### src/rtl/wb_timer_pkg.sv
// Shared register map, CTRL/STATUS bit positions and constants for wb_timer.
// Latency: n/a (package only).
// Backpressure: n/a (package only).
package wb_timer_pkg;

    // Register offsets within the 8-word Wishbone window (adr_i[2:0]).
    localparam logic [2:0] OFS_CTRL     = 3'd0;
    localparam logic [2:0] OFS_PRESCALE = 3'd1;
    localparam logic [2:0] OFS_LOAD0    = 3'd2;
    localparam logic [2:0] OFS_COUNT0   = 3'd3;
    localparam logic [2:0] OFS_LOAD1    = 3'd4;
    localparam logic [2:0] OFS_COUNT1   = 3'd5;
    localparam logic [2:0] OFS_STATUS   = 3'd6;
    localparam logic [2:0] OFS_ID       = 3'd7;

    // CTRL bit positions: each channel owns an {auto, en} bit pair.
    localparam int CTRL_EN0   = 0;
    localparam int CTRL_AUTO0 = 1;
    localparam int CTRL_EN1   = 2;
    localparam int CTRL_AUTO1 = 3;

    // STATUS bit positions (write-1-to-clear expiry flags).
    localparam int STATUS_EXP0 = 0;
    localparam int STATUS_EXP1 = 1;

    localparam logic [31:0] TIMER_ID   = 32'h0000_7133;
    localparam int          NUM_CHAN   = 2;
    localparam int          PRESCALE_W = 16;

    // Per-channel control bits as held by the channel.
    typedef struct packed {
        logic auto_rl;  // reload COUNT from LOAD on expiry instead of stopping
        logic en;       // channel counts on prescaler ticks
    } chan_ctrl_t;

    // CTRL bit index of a channel's enable / auto-reload bit.
    function automatic int ctrl_en_bit(input int ch);
        return 2 * ch;
    endfunction

    function automatic int ctrl_auto_bit(input int ch);
        return 2 * ch + 1;
    endfunction

endpackage

### src/rtl/wb_timer_chan.sv
// One timer channel: LOAD/COUNT registers, en/auto control and expiry detection.
// Latency: expire is combinational on the tick cycle; register updates land on the next edge.
// Backpressure: none; bus writes always take priority over hardware updates.
//
// Ports:
//   clk, arst          clock, asynchronous active-high reset
//   tick               one-cycle prescaler tick
//   ctrl_we, ctrl_dat  CTRL write strobe and this channel's {auto, en} bits
//   load_we, load_dat  LOAD write strobe and data (also written into COUNT)
//   ctrl, load, count  current register contents for read-back
//   expire             high in the cycle where a tick hits COUNT == 0 while enabled
module wb_timer_chan
    import wb_timer_pkg::*;
#(
    parameter int WIDTH = 24
) (
    input  logic             clk,
    input  logic             arst,
    input  logic             tick,
    input  logic             ctrl_we,
    input  chan_ctrl_t       ctrl_dat,
    input  logic             load_we,
    input  logic [WIDTH-1:0] load_dat,
    output chan_ctrl_t       ctrl,
    output logic [WIDTH-1:0] load,
    output logic [WIDTH-1:0] count,
    output logic             expire
);

    assign expire = tick && ctrl.en && (count == '0);

    always_ff @(posedge clk or posedge arst) begin
        if (arst) begin
            ctrl  <= '0;
            load  <= '0;
            count <= '0;
        end else begin
            // A CTRL write overrides the one-shot self-disable in the same cycle.
            if (ctrl_we) begin
                ctrl <= ctrl_dat;
            end else if (expire && !ctrl.auto_rl) begin
                ctrl.en <= 1'b0;
            end

            // A LOAD write sets both LOAD and COUNT and overrides any
            // same-cycle reload or decrement.
            if (load_we) begin
                load  <= load_dat;
                count <= load_dat;
            end else if (expire) begin
                if (ctrl.auto_rl) begin
                    count <= load;
                end
            end else if (tick && ctrl.en) begin
                count <= count - WIDTH'(1);
            end
        end
    end

endmodule

### src/rtl/wb_timer.sv
// Two-channel down-counting timer with a shared 16-bit prescaler on a Wishbone slave port.
// Latency: ack_o and registered read data one cycle after a selected strobe; irq_o one cycle after expiry.
// Backpressure: none beyond the single-cycle ack; a strobe held through its ack cycle is not re-acked.
//
// Ports:
//   clk, arst            clock, asynchronous active-high reset
//   adr_i [14:0]         word address; selected when adr_i[14:3] == BASE[14:3]
//   dat_i / dat_o [31:0] write data / registered read data (0 when ack_o is low)
//   we_i, stb_i, ack_o   Wishbone write enable, strobe and acknowledge
//   irq_o [1:0]          one-cycle expiry pulse per channel
module wb_timer
    import wb_timer_pkg::*;
#(
    parameter logic [14:0] BASE  = 15'h7F00,
    parameter int          WIDTH = 24        // 1..32
) (
    input  logic        clk,
    input  logic        arst,
    input  logic [14:0] adr_i,
    input  logic [31:0] dat_i,
    output logic [31:0] dat_o,
    input  logic        we_i,
    input  logic        stb_i,
    output logic        ack_o,
    output logic [1:0]  irq_o
);

    // ---------------------------------------------------------------
    // Bus decode
    // ---------------------------------------------------------------
    logic       sel;
    logic       acc;     // transaction accepted this cycle (ack rises next edge)
    logic       wr_stb;
    logic       rd_stb;
    logic [2:0] ofs;

    assign sel    = stb_i && (adr_i[14:3] == BASE[14:3]);
    assign acc    = sel && !ack_o;
    assign wr_stb = acc && we_i;
    assign rd_stb = acc && !we_i;
    assign ofs    = adr_i[2:0];

    logic                ctrl_we;
    logic                psc_we;
    logic                stat_we;
    logic [NUM_CHAN-1:0] load_we;

    assign ctrl_we = wr_stb && (ofs == OFS_CTRL);
    assign psc_we  = wr_stb && (ofs == OFS_PRESCALE);
    assign stat_we = wr_stb && (ofs == OFS_STATUS);
    assign load_we = {wr_stb && (ofs == OFS_LOAD1), wr_stb && (ofs == OFS_LOAD0)};

    // Only part of dat_i is stored for any register; fold the rest here.
    logic unused_dat;
    assign unused_dat = &{1'b0, dat_i};

    // ---------------------------------------------------------------
    // Prescaler: counts down from PRESCALE, ticks on 0, then reloads.
    // With PRESCALE = 0 the counter sits at 0 and ticks every cycle.
    // ---------------------------------------------------------------
    logic [PRESCALE_W-1:0] psc_reg;
    logic [PRESCALE_W-1:0] psc_cnt;
    logic                  tick;

    assign tick = (psc_cnt == '0);

    always_ff @(posedge clk or posedge arst) begin
        if (arst) begin
            psc_reg <= '0;
            psc_cnt <= '0;
        end else if (psc_we) begin
            // Restart the prescale period from the new value.
            psc_reg <= dat_i[PRESCALE_W-1:0];
            psc_cnt <= dat_i[PRESCALE_W-1:0];
        end else if (tick) begin
            psc_cnt <= psc_reg;
        end else begin
            psc_cnt <= psc_cnt - PRESCALE_W'(1);
        end
    end

    // ---------------------------------------------------------------
    // Channels
    // ---------------------------------------------------------------
    chan_ctrl_t          ctrl_wdat [NUM_CHAN];
    chan_ctrl_t          ctrl_q    [NUM_CHAN];
    logic [WIDTH-1:0]    load_q    [NUM_CHAN];
    logic [WIDTH-1:0]    count_q   [NUM_CHAN];
    logic [NUM_CHAN-1:0] expire;

    for (genvar ch = 0; ch < NUM_CHAN; ch++) begin : g_chan
        assign ctrl_wdat[ch] = '{auto_rl: dat_i[ctrl_auto_bit(ch)],
                                 en:      dat_i[ctrl_en_bit(ch)]};

        wb_timer_chan #(
            .WIDTH (WIDTH)
        ) u_chan (
            .clk      (clk),
            .arst     (arst),
            .tick     (tick),
            .ctrl_we  (ctrl_we),
            .ctrl_dat (ctrl_wdat[ch]),
            .load_we  (load_we[ch]),
            .load_dat (dat_i[WIDTH-1:0]),
            .ctrl     (ctrl_q[ch]),
            .load     (load_q[ch]),
            .count    (count_q[ch]),
            .expire   (expire[ch])
        );
    end

    // ---------------------------------------------------------------
    // STATUS and interrupts. A same-cycle expiry beats write-1-to-clear.
    // ---------------------------------------------------------------
    logic [NUM_CHAN-1:0] status_q;
    logic [NUM_CHAN-1:0] w1c_mask;

    assign w1c_mask = stat_we ? dat_i[NUM_CHAN-1:0] : '0;

    always_ff @(posedge clk or posedge arst) begin
        if (arst) begin
            status_q <= '0;
            irq_o    <= '0;
        end else begin
            status_q <= (status_q & ~w1c_mask) | expire;
            irq_o    <= expire;
        end
    end

    // ---------------------------------------------------------------
    // Read mux and bus response
    // ---------------------------------------------------------------
    logic [31:0] rd_dat;

    always_comb begin
        rd_dat = '0;
        case (ofs)
            OFS_CTRL: begin
                rd_dat[CTRL_EN0]   = ctrl_q[0].en;
                rd_dat[CTRL_AUTO0] = ctrl_q[0].auto_rl;
                rd_dat[CTRL_EN1]   = ctrl_q[1].en;
                rd_dat[CTRL_AUTO1] = ctrl_q[1].auto_rl;
            end
            OFS_PRESCALE: rd_dat[PRESCALE_W-1:0] = psc_reg;
            OFS_LOAD0:    rd_dat[WIDTH-1:0]      = load_q[0];
            OFS_COUNT0:   rd_dat[WIDTH-1:0]      = count_q[0];
            OFS_LOAD1:    rd_dat[WIDTH-1:0]      = load_q[1];
            OFS_COUNT1:   rd_dat[WIDTH-1:0]      = count_q[1];
            OFS_STATUS: begin
                rd_dat[STATUS_EXP0] = status_q[0];
                rd_dat[STATUS_EXP1] = status_q[1];
            end
            default:      rd_dat = TIMER_ID;
        endcase
    end

    always_ff @(posedge clk or posedge arst) begin
        if (arst) begin
            ack_o <= 1'b0;
            dat_o <= '0;
        end else begin
            ack_o <= acc;
            dat_o <= rd_stb ? rd_dat : '0;
        end
    end

endmodule

### config.mk
export PLATFORM = asap7
export DESIGN_NAME = wb_timer
export DESIGN_NICKNAME = d
export VERILOG_FILES = /design/src/rtl/wb_timer_pkg.sv /design/src/rtl/wb_timer_chan.sv /design/src/rtl/wb_timer.sv
export SDC_FILE = /design/constraint.sdc
export NUM_CORES = 1
export LEC_CHECK = 0
export ABC_AREA = 1
export BUFFER_PORTS_ARGS = -buffer_cell BUFx4_ASAP7_75t_R
export CAP_MARGIN = 20
export CORE_ASPECT_RATIO = 1.2
export CORE_UTILIZATION = 66
export CORNER = TC
export DETAILED_ROUTE_END_ITERATION = 6
export GPL_TIMING_DRIVEN = 0
export PLACE_DENSITY = 0.9
export SYNTH_ARGS = -nofsm -noshare
export SYNTH_HDL_FRONTEND = slang
export SYNTH_SLANG_ARGS = --single-unit
### constraint.sdc
# times in ps, capacitances in fF
create_clock -name clk -period 790 [get_ports clk]
set_input_delay 79 -clock clk [delete_from_list [all_inputs] [get_ports clk]]
set_output_delay 79 -clock clk [all_outputs]
set_load 5 [all_outputs]
==> impl_results.md, run 1 <==
* Status: finished clean
* First-pass GRT wire length at 6.076 mm
* GRT Residual Overflow at 0
* PortBufs at 67
* PwrDens at 2328 mW/mm2
* Syn Std Cell Area at 163.1 um2
* CTS tree: built
* Final Cycle Share at 48.88%
* I/O pin cnt at 86
* M4 usage at 3.653%
* Worst Path Required at 852 ps
* Peak VDD IR at 1.528 mV
* M3 Usage GRT at 34.61%
* Top cell type's share of synthesized area at 37.41%
* CP peak stage delay at 83 ps
* Inserted Clock Buffers at 17
* Crit path launch type: flop
* Leakage at 161.9 nW
* DR iter-0 viols at 305
* Netlist cell types at 38
* Clock tree buffer depth at 2
* Post-route ant nets at 0
* Pin count of the biggest net entering global routing at 59
* Drt total wl at 4.051 mm
* Area grow syn2layout at 14.45%
* Setup Crit Path Kind: reg -> reg
* Via Count at 12580
* Largest regs: g_chan.u_chan.count x48, g_chan.u_chan.load x48, dat_o x24
* GR Util All Layers at 15.78%
* CP max FO at 10
* Synth top cells by count: INVx1, NAND2x1, DFFASRHQNx1
* HPWL Detailed at 3.222 mm
* Most Crowded Layer GR: M2
* Via count of the first global-routing pass at 11040
* Hold Path Class: in -> async
* Final net count at 1541
* Top-count cell post-synth: INVx1
* Final worst path period need at 386.2 ps
* Die area at 314.3 um2
* DIE HEIGHT at 19.22 um
* Reg clk slew, reported paths at 16 ps
* Total power at 0.4346 mW
* Async SR Flop Fraction at 100.0%
* Clk_skew at 7.306 ps
* Endpoints failing setup at 0
* Drt first pass iters at 4
* Worst slew pin tran at 139.0 ps
* Fmax at 2590 MHz
* Seq/Total Area, Yosys at 37.41%
* Worst setup EP type: flop
* Final slew viol count at 0
* CTS H-tree depth at 4
* Clock sinks at 161
* Core footprint at 243.4 um2
* Initial Utilization at 67.02%
* Wl on M2 at 1.124 mm
* Share of layout cells above drive strength 1 at 21.59%
* Top post-synthesis cells by area: DFFASRHQNx1, NAND2x1, NOR2x1, OAI21x1, AOI21x1
* Post-CTS setup buffer count at 0
* Clock latency on the worst-skew pair at 89 ps
* Post-route DRC violation count at 0
* Hold-fix buffers, CTS at 0
* Vias per cell at 7.731
* Max_cap viols at 0
* Syn avg cell area at 0.1321 um2
* Setup TNS at 0 ps
* Die Width at 16.35 um
* Yosys reg bits at 161
* Antenna fix cells at 0
* Mapped Cells at 1235
* Crit-path slowest cell: DFFASRHQNx1
* Yosys top cell by area: DFFASRHQNx1
* Mean routed wirelength per cell at 2.490 um
* M4 wire length at 636 um
* Worst path arrival time at 448 ps
* M3 wire length at 2.144 mm
* CTS resizes at 0
* Gpl congestion at 0.6461
* M2 Use GR at 34.75%
* RSZ-0062 raised after global routing: no
* Crit-path leading delay family: simple AND/OR/NAND/NOR gates
* Syn. warnings at 1
* Most used DFF post-synth: DFFASRHQNx1
* Rel. slew slack at 56.56%
* Final Hold Viols at 0
* Crit path buf inv count at 1
* Critical Path, Cell by Cell: NAND2x2, NOR2x1, NAND2x2, NOR2x2, NAND2x1, NOR2x2, BUFx6f, NAND2x1, AOI21x1, OAI21x1
* Root Driver: BUFx4
* # rows at 63
-- stage by stage --
stage / instance area [um2] / std cells / setup slack (ps) / hold WS (ps) / utilization [%]
2_1_floorplan: 170.4 / 1402 / 273.2 / 55.08 / -
5_1_grt: 186.7 / 1627 / 394.2 / 19.01 / 76.71
3_3_place_gp: 181.0 / 1595 / 129.3 / 57.09 / 74.34
3_5_place_dp: 181.9 / 1597 / 387.4 / 57.77 / 74.72
6_report: 186.7 / 1627 / 403.8 / 20.08 / 76.71
4_1_cts: 186.7 / 1627 / 411.7 / 22.05 / 76.71
-- cells in the final DEF (no fill, tap or decap), types with 12 or more instances in the layout --
cell         count
AO32x1          14
OAI21x1         82
BUFx10          18
AND3x1          31
AND2x2          55
BUFx2           36
INVx1          168
AO21x1          79
OA21x2          42
NOR2x2          16
NOR2x1         140
AOI21x1         73
NAND3x1         26
NAND2x1        165
TIEHIx1        161
OAI22x1         17
BUFx4           68
NOR3x1          18
DFFASRHQNx1    161
XOR2x2          30
OR3x1           12
-- power breakdown --
group	switching [mW]	internal (mW)	total (mW)	leakage, nW
Clock	0.0923	0.113	0.205	6.91
Sequential	0.00410	0.172	0.176	27.7
Combinational	0.0322	0.0208	0.0531	127
-- cell type report --
cell class | count | area [um2]
multi-input combinational | 851 | 90.12
tie | 169 | 7.392
tap | 126 | 3.674
clock buffer | 22 | 4.199
sequential | 161 | 61.03
timing repair buffer | 69 | 7.713
fill | 1177 | 56.70
buffer | 46 | 4.155
inverter | 175 | 7.786
clock inverter | 8 | 0.6415
-- final timing paths --
| path | startpoint | to | slack [ps] | depth (start not counted) |
|---|---|---|---|---|
| worst min register to register | psc_reg[7]$_DFFE_PP0P_ | psc_reg[7]$_DFFE_PP0P_ | 57 | 1 |
| worst min-delay path | arst | psc_cnt[2]$_DFF_PP0_ | 20 | 2 |
| worst max-delay path | g_chan[0].u_chan.count[0]$_DFFE_PP0P_ | g_chan[0].u_chan.count[16]$_DFFE_PP0P_ | 404 | 10 |
| max in group asynchronous | arst | g_chan[0].u_chan.load[16]$_DFFE_PP0P_ | 650 | 3 |
| worst max register to register | g_chan[0].u_chan.count[0]$_DFFE_PP0P_ | g_chan[0].u_chan.count[16]$_DFFE_PP0P_ | 404 | 10 |
| min in group clk | dat_i[18] | g_chan[1].u_chan.load[18]$_DFFE_PP0P_ | 23 | 2 |
-- worst register-to-register path, stage delays in order (launching register included) --
cell	delay, ps
DFFASRHQNx1	83
NAND2x2	30
NOR2x1	31
NAND2x2	35
NOR2x2	28
NAND2x1	33
NOR2x2	41
BUFx6f	39
NAND2x1	17
AOI21x1	12
OAI21x1	13
-- cell families after synthesis --
family / synth area share (%)
compound gates: 22.58
xor+xnor: 3.343
buf+inv: 7.293
flops: 37.41
other cells: 0.05362
simple gates: 29.32
-- per-layer routing --
layer / up-vias / part of all wire (%)
M3: 1328 / 53
M2: 6730 / 28
M4: 173 / 16
M1: 4346 / -
M5: 2 / 3.5
M6: 0 / 0.074
M7: - / 0
No activity file was read; power rests on OpenSTA's default activity.
==> inputs of run 2 (changes only) <==
- CORE_UTILIZATION: 66 -> 56
- PLACE_DENSITY: 0.9 -> 0.82
- clock period: 790 -> 340 ps (I/O delays scaled with it)
==> impl_results.md, run 2 (synthesized netlist as in run 1, its figures left out) <==
* Inserted Clock Buffers at 17 (unchanged)
* PwrDens at 5294 mW/mm2 (was 2328 mW/mm2)
* CTS tree: built (unchanged)
* Drt total wl at 4.352 mm (was 4.051 mm)
* Die area at 363.8 um2 (was 314.3 um2)
* Mean routed wirelength per cell at 2.476 um (was 2.490 um)
* Largest regs: g_chan.u_chan.count x48, g_chan.u_chan.load x48, dat_o x24 (unchanged)
* Place WS at -36.20 ps (was 387.4 ps)
* Cell count after placement at 1607 (was 1597)
* Area grow syn2layout at 21.38% (was 14.45%)
* Min Hold Slack at 3.143 ps (was 20.08 ps)
* Commonest non-fill, non-tap cells in the layout: INVx1, DFFASRHQNx1, TIEHIx1 (was INVx1, NAND2x1, DFFASRHQNx1, TIEHIx1, NOR2x1)
* Core footprint at 285.5 um2 (was 243.4 um2)
* Hold path start: dat_i[8]
* Int Power at 0.7299 mW (was 0.3059 mW)
* Peak VDD IR at 2.848 mV (was 1.528 mV)
* GR Util All Layers at 14.40% (was 15.78%)
* Worst setup EP type: flop (unchanged)
* Share of layout cells above drive strength 1 at 28.18% (was 21.59%)
* Worst reg-to-reg path cell count at 8 (was 10)
* Clock latency on the worst-skew pair at 89 ps (about the same)
* Highest Signal Layer: M6 (unchanged)
* Final Cycle Share at 99.87% (was 48.88%)
* Leakage at 180.9 nW (was 161.9 nW)
* DR iter-0 viols at 261 (was 305)
* M3 wire length at 2.273 mm (was 2.144 mm)
* Crit path launch type: flop (unchanged)
* Final net count at 1660 (was 1541)
* Initial Utilization at 57.13% (was 67.02%)
* Via count of the first global-routing pass at 11370 (was 11040)
* I/O pin cnt at 86 (unchanged)
* Worst Path Required at 407 ps (was 852 ps)
* Commonest non-fill, non-tap cell in the layout: INVx1 (unchanged)
* CP peak stage delay at 75 ps (was 83 ps)
* Rel. slew slack at 55.23% (was 56.56%)
* Worst reg2reg setup slack at 0.4 ps (was 404 ps)
* Sw frac at 30.36% (was 29.58%)
* Wl on M2 at 1.252 mm (was 1.124 mm)
* Setup Crit Path Kind: reg -> reg (unchanged)
* RSZ-0062 raised after global routing: yes (was no)
* Drt first pass iters at 4 (unchanged)
* PortBufs at 67 (unchanged)
* Clk_skew at 7.021 ps (was 7.306 ps)
* GRT Residual Overflow at 0 (unchanged)
* Root Driver: BUFx4 (unchanged)
* HPWL Detailed at 3.295 mm (was 3.222 mm)
* CTS H-tree depth at 4 (unchanged)
* First-pass GRT wire length at 6.414 mm (was 6.076 mm)
* Critical Path, Cell by Cell: NAND2x1, NOR2x1, NAND3x1, NOR3x1, NAND2x2, AND2x2, NOR2x1, OAI21x1 (was NAND2x2, NOR2x1, NAND2x2, NOR2x2, NAND2x1, NOR2x2, BUFx6f, NAND2x1, AOI21x1, OAI21x1)
* Final slew viol count at 0 (unchanged)
* Crit-path slowest cell: DFFASRHQNx1 (unchanged)
* Worst hold stages at 4
* Fmax at 2945 MHz (was 2590 MHz)
* WHS Endpoint: g_chan[0].u_chan.load[8]$_DFFE_PP0P_
* Status: finished clean (unchanged)
* Reg clk slew, reported paths at 17 ps (was 16 ps)
* R2r endpoint: g_chan[0].u_chan.count[6]$_DFFE_PP0P_ (was g_chan[0].u_chan.count[16]$_DFFE_PP0P_)
* Worst setup startpoint: psc_cnt[8]$_DFF_PP0_ (was g_chan[0].u_chan.count[0]$_DFFE_PP0P_)
* Worst path arrival time at 407 ps (was 448 ps)
* Post-route DRC violation count at 0 (unchanged)
* Endpoints failing setup at 0 (unchanged)
* Die Width at 17.58 um (was 16.35 um)
* Max_cap viols at 0 (unchanged)
* Sw power at 0.3182 mW (was 0.1286 mW)
* Flop pwr share at 38.8% (was 40.6%)
* Vias per cell at 7.403 (was 7.731)
* Antenna fix cells at 0 (unchanged)
* Via Count at 13010 (was 12580)
* Pin count of the biggest net entering global routing at 69 (was 59)
* DIE HEIGHT at 20.70 um (was 19.22 um)
* Post-Layout Cell Count at 1758 (was 1627)
* Worst slew pin tran at 143.3 ps (was 139.0 ps)
* Reg-to-Reg Start: psc_cnt[8]$_DFF_PP0_ (was g_chan[0].u_chan.count[0]$_DFFE_PP0P_)
* Most frequent CP cell: NOR2x1
* Final Hold Viols at 0 (unchanged)
* Post-route ant nets at 0 (unchanged)
* Hold Path Class: in -> reg (was in -> async)
* Gate power share at 13.6% (was 12.2%)
* Clock sinks at 161 (unchanged)
* Post-route setup slack at 0.4326 ps (was 403.8 ps)
* Clock tree buffer depth at 2 (unchanged)
* CP max FO at 6 (was 10)
* Final worst path period need at 339.6 ps (was 386.2 ps)
* Gpl congestion at 0.6399 (was 0.6461)
* # rows at 68 (was 63)
* M4 wire length at 633 um (was 636 um)
* Clk network pwr share at 47.5% (was 47.2%)
run 2: layout make-up:
cell class | count | area (um2)
multi-input cells | 852 | 90.98
fillers | 1446 | 87.52
flip-flops and latches | 161 | 61.03
repair buffers | 187 | 17.45
inverters | 175 | 7.815
tie cells | 169 | 7.392
plain buffers | 46 | 4.257
clock buffers | 22 | 4.228
well taps | 136 | 3.966
clock inverters | 10 | 0.8894
run 2: power by group through the flow:
| stage | clock, mW | sequential (mW) | combinational, mW |
|---|---|---|---|
| after global placement | 0 | 0.421 | 0.116 |
| final | 0.498 | 0.407 | 0.143 |
| after CTS | 0.498 | 0.408 | 0.138 |
| after global routing | 0.514 | 0.407 | 0.148 |
| after floorplan | 0 | 0.420 | 0.0850 |
| after detailed placement | 0 | 0.419 | 0.120 |
run 2: worst max-delay path, delay by kind of cell, from the launching register on:
family	cells	cell delay [ps]
compound gates	1	14
flops	1	75
simple gates	7	227
run 2: worst max path at each step:
stage,to,slack [ps],cells after the start
after global routing,g_chan[0].u_chan.count[6]$_DFFE_PP0P_,-5,8
after CTS,g_chan[0].u_chan.count[18]$_DFFE_PP0P_,0.7,10
final,g_chan[0].u_chan.count[6]$_DFFE_PP0P_,0.4,8
after detailed placement,g_chan[0].u_chan.count[14]$_DFFE_PP0P_,-36,10
after floorplan,g_chan[0].u_chan.count[21]$_DFFE_PP0P_,7,10
after global placement,g_chan[0].u_chan.count[5]$_DFFE_PP0P_,-33,10
run 2: per-stage QoR:
stage / cell area [um2] / util (%) / power, mW / TNS, ps
2_1_floorplan: 170.5 / - / 0.5046 / 0
3_3_place_gp: 181.3 / 63.48 / 0.5370 / -943.5
3_5_place_dp: 182.2 / 63.80 / 0.5398 / -1070
4_1_cts: 194.9 / 68.26 / 1.044 / 0
5_1_grt: 198.0 / 69.35 / 1.069 / -39.68
6_report: 198.0 / 69.35 / 1.048 / 0
run 2: layer usage:
metal  vias to the layer above  global-route usage, %
M1                        4586                      -
M2                        6996                  32.09
M3                        1241                  30.61
M4                         185                  3.209
M5                           6                  4.345
M6                           0                      0
M7                           -                      0
run 2: repair_timing:
item / CTS / global route
pin swaps: 6 / 5
gates cloned: 1 / 0
setup buffers: 34 / 28
endpoints found under the setup margin: 49 / 48
hold buffers: 52 / 4
hold endpoints to repair: 135 / 13
gates resized for setup: 9 / 8
==> inputs of run 3 (changes only) <==
- MAX_ROUTING_LAYER: unset -> M5
- clock period: 340 -> 310 ps (I/O delays scaled with it)
==> impl_results.md, run 3 (synthesized netlist as in run 1, its figures left out) <==
* Status: complete, but fails checks (was finished clean)
* Failing checks: negative setup slack
* Fmax at 3090 MHz (was 2945 MHz)
* Clk network pwr share at 47.3% (was 47.5%)
* Post-route ant nets at 0 (unchanged)
* Pin count of the biggest net entering global routing at 71 (was 69)
* CTS tree: built (unchanged)
* GRT Residual Overflow at 0 (unchanged)
* Area grow syn2layout at 25.63% (was 21.38%)
* First-pass GRT wire length at 6.674 mm (was 6.414 mm)
* Sw power at 0.3402 mW (was 0.3182 mW)
* Post-route setup slack at -13.60 ps (was 0.4326 ps)
* Crit path buf inv count at 2 (was 0)
* Via Count at 13260 (was 13010)
* Gpl congestion at 0.7122 (was 0.6399)
* CTS H-tree depth at 4 (unchanged)
* Setup Crit Path Kind: reg -> reg (unchanged)
* Drt total wl at 4.522 mm (was 4.352 mm)
* PwrDens at 5703 mW/mm2 (was 5294 mW/mm2)
* Critical Path, Cell by Cell: NAND2x1, NOR2x1, NAND2x2, BUFx3, NOR2x1, NAND2x1, AOI21x1, NOR2x2, BUFx6f, NAND2x1, OAI21x1 (was NAND2x1, NOR2x1, NAND3x1, NOR3x1, NAND2x2, AND2x2, NOR2x1, OAI21x1)
* Core footprint at 285.5 um2 (unchanged)
* CP peak stage delay at 73 ps (was 75 ps)
* Mean routed wirelength per cell at 2.501 um (was 2.476 um)
* CP max FO at 5 (was 6)
* DIE HEIGHT at 20.70 um (unchanged)
* I/O pin cnt at 86 (unchanged)
* Worst slew pin tran at 147.5 ps (was 143.3 ps)
* Final Cycle Share at 104.4% (was 99.87%)
* Commonest non-fill, non-tap cell in the layout: INVx1 (unchanged)
* Most frequent CP cell: NAND2x1 (was NOR2x1)
* Rel. slew slack at 53.90% (was 55.23%)
* RSZ-0062 raised after global routing: yes (unchanged)
* Drt first pass iters at 4 (unchanged)
* Die area at 363.8 um2 (unchanged)
* Clock sinks at 161 (unchanged)
* Final slew viol count at 0 (unchanged)
* Worst setup EP type: flop (unchanged)
* Via count of the first global-routing pass at 11690 (was 11370)
* Crit-path leading delay family: simple AND/OR/NAND/NOR gates (unchanged)
* Final worst path period need at 323.6 ps (was 339.6 ps)
* Sw frac at 29.10% (was 30.36%)
* Leakage at 196.5 nW (was 180.9 nW)
* Vias per cell at 7.332 (was 7.403)
* DR iter-0 viols at 273 (was 261)
* Max_cap viols at 0 (unchanged)
* Antenna fix cells at 0 (unchanged)
* Peak VDD IR at 3.979 mV (was 2.848 mV)
* Root Driver: BUFx4 (unchanged)
* Crit path launch type: flop (unchanged)
* GR Util All Layers at 19.48% (was 14.40%)
* Final Hold Viols at 0 (unchanged)
* Endpoints failing setup at 60 (was 0)
* Crit-path slowest cell: DFFASRHQNx1 (unchanged)
* Gate power share at 14.5% (was 13.6%)
* Final net count at 1711 (was 1660)
* HPWL Detailed at 3.277 mm (was 3.295 mm)
* Int Power at 0.8286 mW (was 0.7299 mW)
* Final instance area at 205.0 um2 (was 198.0 um2)
* Largest regs: g_chan.u_chan.count x48, g_chan.u_chan.load x48, dat_o x24 (unchanged)
* Clk_skew at 6.270 ps (was 7.021 ps)
* Flop pwr share at 38.2% (was 38.8%)
* Worst Path Required at 375 ps (was 407 ps)
* Layout Utilization at 71.78% (was 69.35%)
* Share of layout cells above drive strength 1 at 32.06% (was 28.18%)
* Reg clk slew, reported paths at 16 ps (was 17 ps)
* Initial Utilization at 57.13% (unchanged)
* Clock latency on the worst-skew pair at 87 ps (was 89 ps)
* Hold Path Class: in -> reg (unchanged)
* Worst path arrival time at 389 ps (was 407 ps)
* # rows at 68 (unchanged)
* Post-route DRC violation count at 0 (unchanged)
* Placed cell areas at 182.8 um2 (was 182.2 um2)
* Commonest non-fill, non-tap cells in the layout: INVx1, DFFASRHQNx1, TIEHIx1 (unchanged)
* Inserted Clock Buffers at 17 (unchanged)
* Clock tree buffer depth at 2 (unchanged)
* Die Width at 17.58 um (unchanged)
* PortBufs at 67 (unchanged)
run 3: path summary, 6_finish.rpt:
path | from | to | slack [ps] | cells past startpoint
worst max-delay path | psc_cnt[4]$_DFF_PP0_ | g_chan[0].u_chan.count[9]$_DFFE_PP0P_ | -14 | 11
worst min register to register | psc_reg[7]$_DFFE_PP0P_ | psc_reg[7]$_DFFE_PP0P_ | 58 | 1
max in group asynchronous | arst | g_chan[1].u_chan.load[16]$_DFFE_PP0P_ | 193 | 6
worst max register to register | psc_cnt[4]$_DFF_PP0_ | g_chan[0].u_chan.count[9]$_DFFE_PP0P_ | -14 | 11
worst min-delay path | adr_i[3] | ack_o$_DFF_PP0_ | 3 | 4
min in group asynchronous | arst | g_chan[0].u_chan.load[6]$_DFFE_PP0P_ | 14 | 5
run 3: final cells by class:
cell class,count,area [um2]
tap,136,3.966
buffer,46,4.593
multi-input combinational,852,92.50
timing repair buffer,238,22.41
inverter,175,7.902
clock inverter,7,0.5249
clock buffer,24,4.636
tie,169,7.392
sequential,161,61.03
fill,1368,80.58
run 3: per-stage QoR:
step	instances	hold slack, ps	total power [mW]	TNS (ps)	worst slack, ps
floorplan	1402	35.30	0.5533	-414.7	-18.32
global placement	1605	57.06	0.5890	-5481	-68.59
detailed placement	1607	53.46	0.5917	-2866	-73.64
CTS	1775	0.4100	1.150	-280.2	-12.27
global route	1808	0.04997	1.191	-813.8	-18.15
finish	1808	2.761	1.169	-425.0	-13.60
run 3: tightest hold or removal path: stages:
cell and delay [ps]:
BUFx4 21, NOR2x1 10, AND3x2 20, AND2x2 20
run 3: layer usage:
layer / up-vias / GRT usage [%] / wire length [um]
M2: 7150 / 33.73 / 1310
M4: 152 / 3.155 / 689
M6: 0 / - / 0
M1: 4685 / - / -
M3: 1269 / 32.00 / 2351
M7: - / - / 0
M5: 0 / 3.949 / 171
run 3: timing repair:
item                                    in CTS  in global routing
pin swaps                                   25                 33
hold buffers                                55                  2
gates cloned                                 4                  2
setup buffers                               78                 29
endpoints found under the setup margin     103                 84
endpoints found under the hold margin      140                  2
resized for setup                           29                 32
run 3: power by group through the flow:
| stage | clock network, mW | registers [mW] | logic (mW) |
|---|---|---|---|
| 2_1_floorplan | 0 | 0.460 | 0.0931 |
| 3_3_place_gp | 0 | 0.462 | 0.127 |
| 3_5_place_dp | 0 | 0.460 | 0.132 |
| 4_1_cts | 0.553 | 0.449 | 0.149 |
| 5_1_grt | 0.569 | 0.447 | 0.175 |
| 6_report | 0.553 | 0.447 | 0.169 |
